This design was run with a modified .lib file in place of the original IHP SG13G2 PDK's. Gate delays, capacitances and power were changed (see the excerpt below), so these are not the results of the original IHP SG13G2. The PDK's .lef, .gds and wire RC files are unchanged.

===== config.mk =====
export PLATFORM = ihp-sg13g2
export DESIGN_NAME = sap_control_sequencer
export DESIGN_NICKNAME = d
export VERILOG_FILES = /design/src/rtl/sap_control_sequencer.sv
export SDC_FILE = /design/constraint.sdc
export NUM_CORES = 1
export LEC_CHECK = 0
export ABC_AREA = 1
export ABC_CLOCK_PERIOD_IN_PS = 1600
export BUFFER_PORTS_ARGS = -buffer_cell sg13g2_buf_2
export CAP_MARGIN = 40
export CORE_AREA = 25 25 88 91
export DETAILED_ROUTE_END_ITERATION = 8
export DIE_AREA = 0 0 113 116
export LIB_FILES = /design/modified/sg13g2_stdcell_typ_1p20V_25C.lib
export PLACE_DENSITY_LB_ADDON = 0.1
export SLEW_MARGIN = 40
export SYNTH_ARGS = -nofsm -noshare
export SYNTH_HDL_FRONTEND = slang
export SYNTH_SLANG_ARGS = --single-unit
export TNS_END_PERCENT = 30

===== constraint.sdc =====
create_clock -name clk -period 1.6 [get_ports clk]
set_input_delay 0.16 -clock clk [delete_from_list [all_inputs] [get_ports clk]]
set_output_delay 0.16 -clock clk [all_outputs]
set_load 0.03 [all_outputs]

===== src/rtl/sap_control_sequencer.sv =====
`default_nettype none
// ============================================================================
//  Module   : sap_control_sequencer
//  Purpose  : Five-step T-state fetch/execute sequencer for the 8-bit
//             computer; latches the opcode nibble during fetch and decodes
//             the datapath load/output strobes from its own state.
//  Revision : 1.0 - initial release
// ============================================================================
module sap_control_sequencer #(
  parameter int NUM_STEPS = 5
) (
  input  logic       clk,
  input  logic       clear,
  input  logic       run,
  input  logic [7:0] data_bus,
  output logic       pc_out,
  output logic       pc_inc,
  output logic       mar_load,
  output logic       ram_out,
  output logic       ir_load,
  output logic       ir_out,
  output logic       a_load,
  output logic       a_out,
  output logic       b_load,
  output logic       alu_out,
  output logic       alu_sub,
  output logic       out_load,
  output logic       halted,
  output logic [2:0] t_state,
  output logic       instr_done
);

  typedef enum logic [2:0] {
    T0 = 3'd0,
    T1 = 3'd1,
    T2 = 3'd2,
    T3 = 3'd3,
    T4 = 3'd4
  } t_state_t;

  localparam logic [3:0] c_op_lda  = 4'b0001;
  localparam logic [3:0] c_op_add  = 4'b0010;
  localparam logic [3:0] c_op_sub  = 4'b0011;
  localparam logic [3:0] c_op_out  = 4'b1110;
  localparam logic [3:0] c_op_hlt  = 4'b1111;
  localparam logic [2:0] c_last    = 3'(NUM_STEPS - 1);

  t_state_t   r_t_state, w_t_state_next;
  logic [3:0] r_opcode,  w_opcode_next;
  logic       r_halted,  w_halted_next;

  // State registers; clear forces the fetch state without waiting for a clock.
  always_ff @(posedge clk or negedge clear) begin
    if (!clear) begin
      r_t_state <= T0;
      r_opcode  <= 4'b0000;
      r_halted  <= 1'b0;
    end else begin
      r_t_state <= w_t_state_next;
      r_opcode  <= w_opcode_next;
      r_halted  <= w_halted_next;
    end
  end

  // Next state: advance the ring only on run-qualified edges while not halted.
  always_comb begin
    w_t_state_next = r_t_state;
    w_opcode_next  = r_opcode;
    w_halted_next  = r_halted;
    if (run && !r_halted) begin
      if (r_t_state == c_last) begin
        w_t_state_next = T0;
      end else begin
        w_t_state_next = t_state_t'(r_t_state + 3'd1);
      end
      if (r_t_state == T1) begin
        w_opcode_next = data_bus[7:4];
      end
      // HLT freezes the ring at T3 because halting blocks further advances.
      if (r_t_state == T2 && r_opcode == c_op_hlt) begin
        w_halted_next = 1'b1;
      end
    end
  end

  // Strobe decode from registered state only; halted masks everything.
  always_comb begin
    pc_out     = 1'b0;
    pc_inc     = 1'b0;
    mar_load   = 1'b0;
    ram_out    = 1'b0;
    ir_load    = 1'b0;
    ir_out     = 1'b0;
    a_load     = 1'b0;
    a_out      = 1'b0;
    b_load     = 1'b0;
    alu_out    = 1'b0;
    alu_sub    = 1'b0;
    out_load   = 1'b0;
    instr_done = 1'b0;
    if (!r_halted) begin
      case (r_t_state)
        T0: begin
          pc_out   = 1'b1;
          mar_load = 1'b1;
        end
        T1: begin
          ram_out = 1'b1;
          ir_load = 1'b1;
          pc_inc  = 1'b1;
        end
        T2: begin
          if (r_opcode == c_op_lda || r_opcode == c_op_add || r_opcode == c_op_sub) begin
            ir_out   = 1'b1;
            mar_load = 1'b1;
          end else if (r_opcode == c_op_out) begin
            a_out    = 1'b1;
            out_load = 1'b1;
          end
        end
        T3: begin
          if (r_opcode == c_op_lda) begin
            ram_out = 1'b1;
            a_load  = 1'b1;
          end else if (r_opcode == c_op_add || r_opcode == c_op_sub) begin
            ram_out = 1'b1;
            b_load  = 1'b1;
          end
        end
        T4: begin
          instr_done = 1'b1;
          if (r_opcode == c_op_add || r_opcode == c_op_sub) begin
            alu_out = 1'b1;
            a_load  = 1'b1;
            alu_sub = (r_opcode == c_op_sub);
          end
        end
        default: begin
        end
      endcase
    end
  end

  assign halted  = r_halted;
  assign t_state = r_t_state;

endmodule
`default_nettype wire

===== ihp-sg13g2_excerpts/config.mk =====
# From ihp-sg13g2/config.mk (excerpt)
# A value set with ?= is a default, which the design's own settings replace.
export DONT_USE_CELLS += \
sg13g2_lgcp_1 \
sg13g2_sighold \
sg13g2_slgcp_1 \
sg13g2_dfrbp_2
export IO_PLACER_V ?= Metal2
export IO_PLACER_H ?= Metal3
export MIN_ROUTING_LAYER    ?= Metal2
export MAX_ROUTING_LAYER    ?= Metal5

===== ihp-sg13g2_excerpts/tech.lef =====
# From ihp-sg13g2/lef/sg13g2_tech.lef (excerpt)
LAYER Metal2
  TYPE ROUTING ;
  DIRECTION VERTICAL ;
  PITCH 0.48 ;
  WIDTH 0.20 ;
END Metal2
LAYER Metal3
  TYPE ROUTING ;
  DIRECTION HORIZONTAL ;
  PITCH 0.42 ;
  WIDTH 0.20 ;
END Metal3
LAYER Metal4
  TYPE ROUTING ;
  DIRECTION VERTICAL ;
  PITCH 0.48 ;
  WIDTH 0.20 ;
END Metal4
LAYER Metal5
  TYPE ROUTING ;
  DIRECTION HORIZONTAL ;
  PITCH 0.42 ;
  WIDTH 0.20 ;
END Metal5
# From ihp-sg13g2/lef/sg13g2_stdcell.lef (excerpt)
SITE CoreSite
  CLASS CORE ;
  SIZE 0.48 BY 3.78 ;
END CoreSite

===== ihp-sg13g2_excerpts/setRC.tcl =====
# From ihp-sg13g2/setRC.tcl (excerpt)
# Resistance in kohm and capacitance in pF, per um of wire. Final timing uses extracted values instead.
set_layer_rc -layer Metal2 -resistance 2.53519E-03 -capacitance 1.69121E-04
set_layer_rc -layer Metal3 -resistance 1.54329E-03 -capacitance 1.82832E-04
set_layer_rc -layer Metal4 -resistance 6.31424E-04 -capacitance 1.66454E-04
set_layer_rc -layer Metal5 -resistance 6.84051E-04 -capacitance 8.57431E-05
set_wire_rc -signal -resistance 2.07259E-03 -capacitance 1.73072E-04
set_wire_rc -clock -resistance 2.48603E-03 -capacitance 1.44812E-04

===== ihp-sg13g2_excerpts/modified/cells.lib =====
/* modified .lib: these are not the original PDK's values */
/* Excerpt of the modified library that the flow read. It holds, for a selection of cell families,
   the type with the most instances after synthesis of run 1. It also covers part of the worst setup
   path after synthesis of run 1. Delay tables are given for some arcs of that path, cut to the rows
   and columns near its slews and loads. The other tables are samples, cut to their first index
   points. Everything else is left out. */
/* /design/modified/sg13g2_stdcell_typ_1p20V_25C.lib (modified) */
library (sg13g2_stdcell_typ_1p20V_25C) {
  delay_model : table_lookup;
  capacitive_load_unit (1,pf);
  leakage_power_unit : "1pW";
  time_unit : "1ns";
  voltage_unit : "1V";
  nom_voltage : 1.2;
  power_lut_template (POWER_7x7ds1) {
    variable_1 : input_transition_time;
    variable_2 : total_output_net_capacitance;
  }
  lu_table_template (TIMING_DELAY_7x7ds1) {
    variable_1 : input_net_transition;
    variable_2 : total_output_net_capacitance;
  }
  power_lut_template (passive_POWER_7x1ds1) {
    variable_1 : input_transition_time;
  }
  cell (sg13g2_buf_1) {
    area : 7.2576;
    cell_leakage_power : 105.904;
    pin (X) {
      direction : "output";
      function : "A";
      timing () {
        related_pin : "A";
        timing_sense : positive_unate;
        timing_type : combinational;
        cell_rise (TIMING_DELAY_7x7ds1) {
          index_1 ("0.174, 0.3294, 0.6408");
          index_2 ("0.0234, 0.039");
          values ( \
            "0.259584, 0.325801", \
            "0.30811, 0.374203", \
            "0.378492, 0.444018" \
          );
        }
      }
    }
    pin (A) {
      direction : "input";
      capacitance : 0.00303294;
    }
  }
  cell (sg13g2_dfrbpq_1) {
    area : 48.9888;
    cell_leakage_power : 765.774;
    pin (Q) {
      direction : "output";
      function : "IQ";
      timing () {
        related_pin : "CLK";
        timing_sense : non_unate;
        timing_type : rising_edge;
        cell_fall (TIMING_DELAY_7x7ds1) {
          index_1 ("0.0186, 0.0966");
          index_2 ("0.039, 0.0648");
          values ( \
            "0.321725, 0.397134", \
            "0.371716, 0.447085" \
          );
        }
      }
    }
    pin (CLK) {
      direction : "input";
      capacitance : 0.00279738;
      internal_power () {
        rise_power (passive_POWER_7x1ds1) {
          index_1 ("0.0186, 0.0966, 0.174");
          values ( \
            "0.0193319, 0.0186559, 0.0187021" \
          );
        }
      }
    }
    pin (D) {
      direction : "input";
      capacitance : 0.00143382;
    }
    pin (RESET_B) {
      direction : "input";
      capacitance : 0.00513753;
    }
    ff (IQ,IQN) {
      clear : "RESET_B'";
      clocked_on : "CLK";
      next_state : "D";
    }
  }
  cell (sg13g2_inv_1) {
    area : 5.4432;
    cell_leakage_power : 92.6147;
    pin (Y) {
      direction : "output";
      function : "!(A)";
      timing () {
        related_pin : "A";
        timing_sense : negative_unate;
        timing_type : combinational;
        cell_rise (TIMING_DELAY_7x7ds1) {
          index_1 ("0.0186, 0.0966, 0.174");
          index_2 ("0.001, 0.0234, 0.039");
          values ( \
            "0.0302301, 0.124798, 0.188361", \
            "0.0585551, 0.187247, 0.253343", \
            "0.0727052, 0.236714, 0.310518" \
          );
        }
      }
    }
    pin (A) {
      direction : "input";
      capacitance : 0.00435852;
    }
  }
  cell (sg13g2_nand2_1) {
    area : 7.2576;
    cell_leakage_power : 78.8082;
    pin (Y) {
      direction : "output";
      function : "!(A*B)";
      internal_power () {
        related_pin : "B";
        rise_power (POWER_7x7ds1) {
          index_1 ("0.0186, 0.0966, 0.174");
          index_2 ("0.001, 0.0234, 0.039");
          values ( \
            "0.00199488, 0.00214576, 0.00212052", \
            "0.00183887, 0.00200654, 0.00201186", \
            "0.00195784, 0.00194348, 0.00198143" \
          );
        }
      }
    }
    pin (A) {
      direction : "input";
      capacitance : 0.00427118;
    }
    pin (B) {
      direction : "input";
      capacitance : 0.00440762;
    }
  }
  cell (sg13g2_nand3_1) {
    area : 9.072;
    pin (Y) {
      direction : "output";
      function : "!(A*B*C)";
      timing () {
        related_pin : "A";
        timing_sense : negative_unate;
        timing_type : combinational;
        cell_fall (TIMING_DELAY_7x7ds1) {
          index_1 ("0.174, 0.3294");
          index_2 ("0.001, 0.0234, 0.039");
          values ( \
            "0.0993345, 0.292702, 0.403418", \
            "0.125449, 0.361, 0.482704" \
          );
        }
      }
    }
    pin (A) {
      direction : "input";
      capacitance : 0.00426206;
    }
    pin (B) {
      direction : "input";
      capacitance : 0.00445405;
    }
    pin (C) {
      direction : "input";
      capacitance : 0.00440917;
    }
  }
  cell (sg13g2_nor2_1) {
    area : 7.2576;
    cell_leakage_power : 94.5328;
    pin (Y) {
      direction : "output";
      function : "!(A+B)";
      internal_power () {
        related_pin : "B";
        rise_power (POWER_7x7ds1) {
          index_1 ("0.0186, 0.0966, 0.174");
          index_2 ("0.001, 0.0234");
          values ( \
            "0.00386465, 0.0045875", \
            "0.00372033, 0.00414927", \
            "0.00398693, 0.004111" \
          );
        }
      }
    }
    pin (A) {
      direction : "input";
      capacitance : 0.00395288;
    }
    pin (B) {
      direction : "input";
      capacitance : 0.00379478;
    }
  }
  cell (sg13g2_nor2_2) {
    area : 10.8864;
    pin (Y) {
      direction : "output";
      function : "!(A+B)";
      timing () {
        related_pin : "B";
        timing_sense : negative_unate;
        timing_type : combinational;
        cell_rise (TIMING_DELAY_7x7ds1) {
          index_1 ("0.0966, 0.174, 0.3294");
          index_2 ("0.039, 0.0648");
          values ( \
            "0.196118, 0.278206", \
            "0.231543, 0.315892", \
            "0.290689, 0.386155" \
          );
        }
      }
    }
    pin (A) {
      direction : "input";
      capacitance : 0.00754432;
    }
    pin (B) {
      direction : "input";
      capacitance : 0.00728562;
    }
  }
  cell (sg13g2_o21ai_1) {
    area : 9.072;
    cell_leakage_power : 132.972;
    pin (Y) {
      direction : "output";
      function : "!((A1+A2)*B1)";
      timing () {
        related_pin : "A1";
        timing_sense : negative_unate;
        timing_type : combinational;
        cell_rise (TIMING_DELAY_7x7ds1) {
          index_1 ("0.0186, 0.0966");
          index_2 ("0.001, 0.0234, 0.039");
          values ( \
            "0.0855571, 0.286243, 0.42366", \
            "0.122046, 0.327721, 0.4655" \
          );
        }
      }
    }
    pin (A1) {
      direction : "input";
      capacitance : 0.00458531;
    }
    pin (A2) {
      direction : "input";
      capacitance : 0.00454322;
    }
    pin (B1) {
      direction : "input";
      capacitance : 0.0043651;
    }
  }
}

# results with the modified .lib
### The excerpt's cells in the synthesized netlist of run 1

Cells by type
* nand2_1: count 20, area 145.2 um^2
* nor2_1: count 11, area 79.8 um^2
* inv_1: count 11, area 59.9 um^2
* dfrbpq_1: count 8, area 391.9 um^2
* nand3_1: count 6, area 54.4 um^2
* nor2_2: count 2, area 21.8 um^2
* o21ai_1: count 2, area 18.1 um^2
* buf_1: count 2, area 14.5 um^2
* other types (6): count 14, area 139.7 um^2
* total: count 76, area 925.3 um^2

### Cell delays on the worst setup path before layout of run 1

OpenSTA, ideal clock, no wires.

* path type: flip-flop to output port
* launch clock arrival: 0.0000 ns

Arcs
* dfrbpq_1: pins CLK -> Q, edges rise -> fall, input slew 0.0000 ns, fanout 5, load 0.0494 pF, arc delay 0.3401 ns
* nor2_2: pins B -> Y, edges fall -> rise, input slew 0.2058 ns, fanout 10, load 0.0438 pF, arc delay 0.2599 ns
* nand3_1: pins A -> Y, edges rise -> fall, input slew 0.2370 ns, fanout 2, load 0.0074 pF, arc delay 0.1698 ns
* nor3_1: pins C -> Y, edges fall -> rise, input slew 0.1374 ns, fanout 2, load 0.0331 pF, arc delay 0.4210 ns
* buf_1: pins A -> X, edges rise -> rise, input slew 0.4814 ns, fanout 1, load 0.0300 pF, arc delay 0.3703 ns

* data arrival time: 1.5610 ns
* required time: 1.4400 ns
* path slack: -0.1210 ns

# results with the modified .lib
==> results of run 1 <==
## sequential cells by signal (all words and copies together), names as in the netlist
signal	flops
t_state	3
r_opcode	4
halted	1
## synth_stat cells
master / instances
buf_1: 2
dfrbpq_1: 8
inv_1: 11
inv_4: 1
nand2_1: 20
nand2b_1: 2
nand3_1: 6
nand3b_1: 1
nand4_1: 4
nor2_1: 11
nor2_2: 2
nor2b_1: 2
nor3_1: 4
o21ai_1: 2
## report_power, final
| group | switching (µW) | internal (µW) |
|---|---|---|
| Sequential | 4.51 | 466 |
| Clock | 46.2 | 50.7 |
| Combinational | 13.6 | 9.91 |
| Total | 64.3 | 527 |
## kinds of logic after synthesis
kind of cell    after synthesis  share of synthesized area [%]
buf+inv                      14                          9.216
simple gates                 52                          46.47
compound gates                2                          1.961
flops                         8                          42.35
## cells in the final DEF (no fill, tap or decap)
master | Yosys | layout
nor3_2 | 0 | 2
inv_1 | 11 | 11
nor2_1 | 11 | 9
buf_1 | 2 | 5
dfrbpq_1 | 8 | 2
nand3_1 | 6 | 6
nor2b_1 | 2 | 1
buf_2 | 0 | 25
nand3b_1 | 1 | 1
inv_4 | 1 | 1
buf_8 | 0 | 1
nand4_1 | 4 | 4
nand2_1 | 20 | 18
nand2b_1 | 2 | 2
nor2_2 | 2 | 4
nand2_2 | 0 | 2
o21ai_1 | 2 | 2
dfrbpq_2 | 0 | 6
nor3_1 | 4 | 2
nor2b_2 | 0 | 1
## worst max path at each step
stage | slack [ns] | endpoint | from | cells past startpoint
final | 0.11 | mar_load | t_state[2] | 5
after global placement | 0.27 | mar_load | halted | 5
after detailed placement | 0.25 | mar_load | halted | 5
after global routing | -0.02 | mar_load | t_state[2] | 5
after CTS | -0.002 | alu_sub | t_state[2] | 5
after floorplan | 0.06 | out_load | halted | 4
## through the flow
step,utilization [%],total power (µW),TNS [ns]
3_3_place_gp,28.46,502.1,0
5_1_grt,30.95,601.6,-0.01918
3_5_place_dp,28.46,502.0,0
6_report,30.95,591.6,0
2_1_floorplan,-,487.1,0
4_1_cts,29.73,591.4,-0.001945
## metal layers
layer,up-vias,wire [µm]
Metal1,302,-
Metal2,242,1168
Metal3,2,1147
Metal4,0,9
Metal5,-,0
## critical path, cell delays in order, from the launching register on
cell and delay [ns]:
dfrbpq_2 0.30, nor2_2 0.16, nand3_1 0.22, nor2_2 0.11
nand2b_1 0.13, buf_8 0.16
## what timing repair did
| action | in CTS | in global routing |
|---|---|---|
| gates resized for setup | 1 | 12 |
| pin swaps | 1 | 3 |
| endpoints found under the setup margin | 6 | 10 |
| setup buffers | 3 | 0 |
| hold endpoints to repair | 0 | 0 |
| gates cloned | 0 | 0 |
## cell type report
cell class                      instances  area [µm²]  area share [%]
Inverter                               12       70.76           5.702
Clock buffer                            3       27.22           2.193
Multi-Input combinational cell         54       480.8           38.74
Timing Repair Buffer                   28       259.5           20.91
Sequential cell                         8       402.8           32.46
==> flow_summary.yaml, run 1 <==
clock_tree:
  clk_pin_slew_ns: 0.08
  cts_buffers: 3
  root_buffer: "buf_2"
  htreeDepth: 1
  cts.path.max_buffers: 2
  cts.sinks: 8
  cts_hold_buf: 0
  clk_latency_ns: 0.25
  cts_tree: "built"
floorplanning:
  n_tap_cell: 0
  row_count: 17
  die-area_mm2: 0.01311
  core_mm2: 0.004010
  die_x_um: 113
  io_pins: 28
  die_h_um: 116
  start_util_pct: 23.08
layout:
  num-fill-cells: 300
  finalNetCount: 118
  final_cells: 105
  fin_area_mm2: 0.001241
  diodes: 0
  areaGrowthSynthToFinish_pct: 34.12
  drive_above_1_share_pct: 40.00
routing:
  wirelength_mm: 2.325
  wl_per_cell_um: 22.14
  first_pass_iters: 3
  drt_iter0_markers: 17
  routed_via_density: 5.200
  drc: 0
  vias: 546
  postRouteAntennaNets: 0
timing:
  worst_slack_ns: 0.1075
  fin_crit_ns: 1.493
  relSlewSlack_pct: 89.76
  max_clock_freq_mhz: 670.0
  worst_slew_pin_slew_ns: 0.2567
  drv_fanout: 0
  slew_violations: 0
  rsz0062_at_grt: "yes"
  setup_viol: 0
  post-route-period-util_pct: 93.28
  fin_worst_skew_ns: 0.003136
  finalHoldViolCount: 0
  fin_hold_ws_ns: 0.1478
setup_path:
  crit_path_start_kind: "flop"
  crit-reg2reg-capture: "r_opcode[1]"
  crit_type: "flop to output pin"
  r2r_cells: 5
  required_ns: 1.44
  crit_fanout: 6
  ff2ff_setup_slack_ns: 0.32
  worstReg2RegStart: "t_state[2]"
  arrival_ns: 1.33
  cp-end-kind: "output pin"
synth:
  synthCells: 76
  synth_area_um2: 925.3
  ys_warn_count: 1
  yosysTopAreaCellShare_pct: 42.35
  synth-seq-cells: 8
  ys_types: 14
  avgSynthCellArea_um2: 12.18
  synth.area.top_cells: "dfrbpq_1 (42%), nand2_1 (16%), nor2_1 (8.6%), inv_1 (6.5%), nand3_1 (5.9%)"
  synth_seq_area_share_pct: 42.35
  synthesis.nets: 87
  yosysTopAreaCell: "dfrbpq_1"
place:
  place_area_mm2: 0.001141
  placedCellCount: 99
  pre_cts_ws_ns: 0.2463
  routabilityCongestion: 0.5305
  dp_hpwl_mm: 1.946
  io_buffers: 23
global_routing:
  grt-busiest-layer: "Metal2"
  grt_usage_pct: 2.528
  grt_max_degree: 9
  antenna_found_initial: 0
  metal3_usage_pct: 4.283
  gr-usage-metal2_pct: 5.977
  grt_pass1_wl_mm: 3.499
  grt_pass1_vias: 550
  grt-ovfl-total: 0
  use_metal4_pct: 0
hold_path:
  holdPathStages: 3
  hold_path_class: "input port to flop"
  hp-start: "data_bus[4]"
  min_to: "r_opcode[0]"
power_and_ir_drop:
  power.density_mw_per_mm2: 476.7
  ir_worst_vdd_v: 0.002743
  leakage_uw: 0.2449
run:
  drv_cap: 0
status:
  outcome: "finished clean"
Power figures use the tool's default switching activity.
==> run 2, diff against run 1 <==
--- a/config.mk
+++ b/config.mk
@@ -5,7 +5,6 @@
 export SDC_FILE = /design/constraint.sdc
 export NUM_CORES = 1
 export LEC_CHECK = 0
-export ABC_AREA = 1
 export ABC_CLOCK_PERIOD_IN_PS = 1600
 export BUFFER_PORTS_ARGS = -buffer_cell sg13g2_buf_2
 export CAP_MARGIN = 40
@@ -14,7 +13,7 @@
 export DIE_AREA = 0 0 113 116
 export LIB_FILES = /design/modified/sg13g2_stdcell_typ_1p20V_25C.lib
 export PLACE_DENSITY_LB_ADDON = 0.1
-export SLEW_MARGIN = 40
+export SLEW_MARGIN = 20
 export SYNTH_ARGS = -nofsm -noshare
 export SYNTH_HDL_FRONTEND = slang
 export SYNTH_SLANG_ARGS = --single-unit
# results with the modified .lib
==> run 2 against run 1 <==
Clock-buffer cell count rose by 1. Final area fell by 1.6%. Highest routed layer is now Metal3. Largest cell class unchanged. Global-route usage fell by 0.070 points.
==> flow_summary.yaml, run 2 <==
routing:
  first_pass_iters: 3
  vias: 448
  wl_per_cell_um: 25.21
  drc: 0
  postRouteAntennaNets: 0
  drt_iter0_markers: 36
  routed_via_density: 4.870
  wirelength_mm: 2.319
power_and_ir_drop:
  pwr-share-comb_pct: 2.7
  pwr-share-clk_pct: 18.5
  share_seq_of_total_power_pct: 78.8
  swShare_pct: 9.926
  leakage_uw: 0.2476
  ir_worst_vdd_v: 0.003774
  intPower_uw: 529.1
  p_switching_uw: 58.33
  power.density_mw_per_mm2: 481.3
layout:
  areaGrowthSynthToFinish_pct: 39.05
  diodes: 0
  regMostFlops: "r_opcode"
  final_cells: 92
  finalNetCount: 104
  final_cell_mix: "buf_2 (27), buf_1 (11), nand2_1 (6), o21ai_1 (6)"
  layout_commonest_cell: "buf_2"
  largest_reg_flops: 4
  drive_above_1_share_pct: 43.48
place:
  routabilityCongestion: 0.4812
  dp_hpwl_mm: 1.848
  pre_cts_ws_ns: 0.1926
  io_buffers: 23
  placedCellCount: 80
setup_path:
  arrival_ns: 1.41
  crit_path_start_kind: "flop"
  crit_type: "flop to output pin"
  path_buf_inv: 1
  cp-end-kind: "output pin"
  cpMaxStageDelayCell: "dfrbpq_2"
  required_ns: 1.44
  slowest_delay_ns: 0.30
  path_delay_family: "simple AND/OR/NAND/NOR gates"
  path_cells: "nor2b_2, nand4_1, nor4_2, buf_2"
  ff2ff_setup_slack_ns: 0.22
  crit_fanout: 3
synth:
  synth-seq-cells: 8
  synth_area_um2: 878.2
  synth_seq_area_share_pct: 44.63
  yosysTopAreaCell: "dfrbpq_1"
  synthesis.nets: 67
  ys_types: 20
  avgSynthCellArea_um2: 15.68
  synth_commonest_cells: "dfrbpq_1 (8), nor2_1 (7), nand2_1 (6), o21ai_1 (6), mux2_1 (4)"
  yosysTopAreaCellShare_pct: 44.63
  synth.most_common_cell: "dfrbpq_1"
  synthCells: 56
  synth.area.top_cells: "dfrbpq_1 (45%), mux2_1 (8.3%), o21ai_1 (6.2%), nor2_1 (5.8%), nand2_1 (5.0%)"
  ys_warn_count: 1
  synth_ff_type: "dfrbpq_1"
floorplanning:
  n_tap_cell: 0
  die_h_um: 116
  core_mm2: 0.004010
  start_util_pct: 21.90
  die-area_mm2: 0.01311
  die_x_um: 113
  row_count: 17
  io_pins: 28
clock_tree:
  htreeDepth: 1
  cts_buffers: 3
  cts_hold_buf: 0
  cts_tree: "built"
  cts.path.max_buffers: 2
  cts.sinks: 8
  clk_latency_ns: 0.26
  clk_pin_slew_ns: 0.09
  root_buffer: "buf_2"
global_routing:
  grt_pass1_vias: 451
  antenna_found_initial: 0
  grt_max_degree: 9
  grt_usage_pct: 2.458
  metal3_usage_pct: 3.863
  use_metal4_pct: 0
  grt-ovfl-total: 0
  gr-usage-metal2_pct: 6.188
  grt-busiest-layer: "Metal2"
  grt_pass1_wl_mm: 3.254
timing:
  worst_slack_ns: 0.02816
  max_clock_freq_mhz: 636.2
  fin_worst_skew_ns: 0.01192
  post-route-period-util_pct: 98.24
  tns_ns: 0
  fin_hold_ws_ns: 0.1997
  rsz0062_at_grt: "yes"
  drv_fanout: 0
  fin_crit_ns: 1.572
  worst_slew_pin_slew_ns: 0.3330
  slew_violations: 0
  relSlewSlack_pct: 86.72
  finalHoldViolCount: 0
  setup_viol: 0
run:
  drv_cap: 0
hold_path:
  hold_path_class: "input port to flop"
status:
  outcome: "finished clean"
==> run 2: cell types whose count changed in the layout (fill, tap and decap cells not counted), moves of 4 or more <==
| cell | change |
|---|---|
| nor2_1 | -4 |
| nand2_1 | -12 |
| nand3_1 | -5 |
| buf_1 | +6 |
| inv_1 | -9 |
| mux2_1 | +4 |
| o21ai_1 | +4 |
==> run 2: cell families (layout without fill, tap and decap cells) <==
group                     Yosys count  in the layout  synth area share, %
muxes                               4              4                8.264
xor gates and xnor gates            1              1                1.653
and+or+nand+nor                    28             28                29.96
AOI/OAI and AO/OA                   9              9                9.298
buffers and inverters               6             42                6.198
DFF                                 8              8                44.63
==> run 2: cell type report <==
class,instances,area [µm²]
timing repair buffer,35,313.9
inverter,3,18.14
sequential,8,401.0
multi-input combinational,42,453.6
fill,296,2789
clock buffer,4,34.47
==> run 2: worst paths after layout <==
path / start / to / cells after the start
setup / recovery: t_state[1] / a_out / 4
hold / removal: data_bus[5] / r_opcode[1] / 2
setup reg to reg: t_state[1] / r_opcode[0] / 3
hold reg to reg: r_opcode[2] / r_opcode[2] / 1
max in group asynchronous: clear / t_state[2] / 1
min in group asynchronous: clear / r_opcode[2] / 1
==> run 2: what timing repair did <==
action                     4_1_cts  5_1_grt
setup buffers                    2        6
pin swaps                        2        3
setup endpoints to repair        6        6
gates resized for setup          5        4
cloned                           0        0
==> run 2: per-layer routing <==
metal	share of wire (%)	wire [µm]	vias to the layer above
Metal2	60	1393	181
Metal1	-	-	267
Metal3	40	926	0
Metal4	0	0	0
Metal5	0	0	-
==> run 2: stage by stage <==
step | area (µm²) | power [µW] | util, %
6_report | 1221 | 587.7 | 30.45
3_3_place_gp | 1094 | 488.2 | 27.29
5_1_grt | 1221 | 599.7 | 30.45
3_5_place_dp | 1094 | 488.3 | 27.29
2_1_floorplan | 896.3 | 476.4 | -
4_1_cts | 1170 | 588.5 | 29.19
==> run 2: power groups by stage <==
stage | Combinational (µW) | Clock (µW) | Sequential (µW)
2_1_floorplan | 2.82 | 0 | 474
3_3_place_gp | 16.0 | 0 | 472
3_5_place_dp | 16.1 | 0 | 472
4_1_cts | 16.1 | 110 | 462
5_1_grt | 17.6 | 121 | 461
6_report | 16.1 | 109 | 463
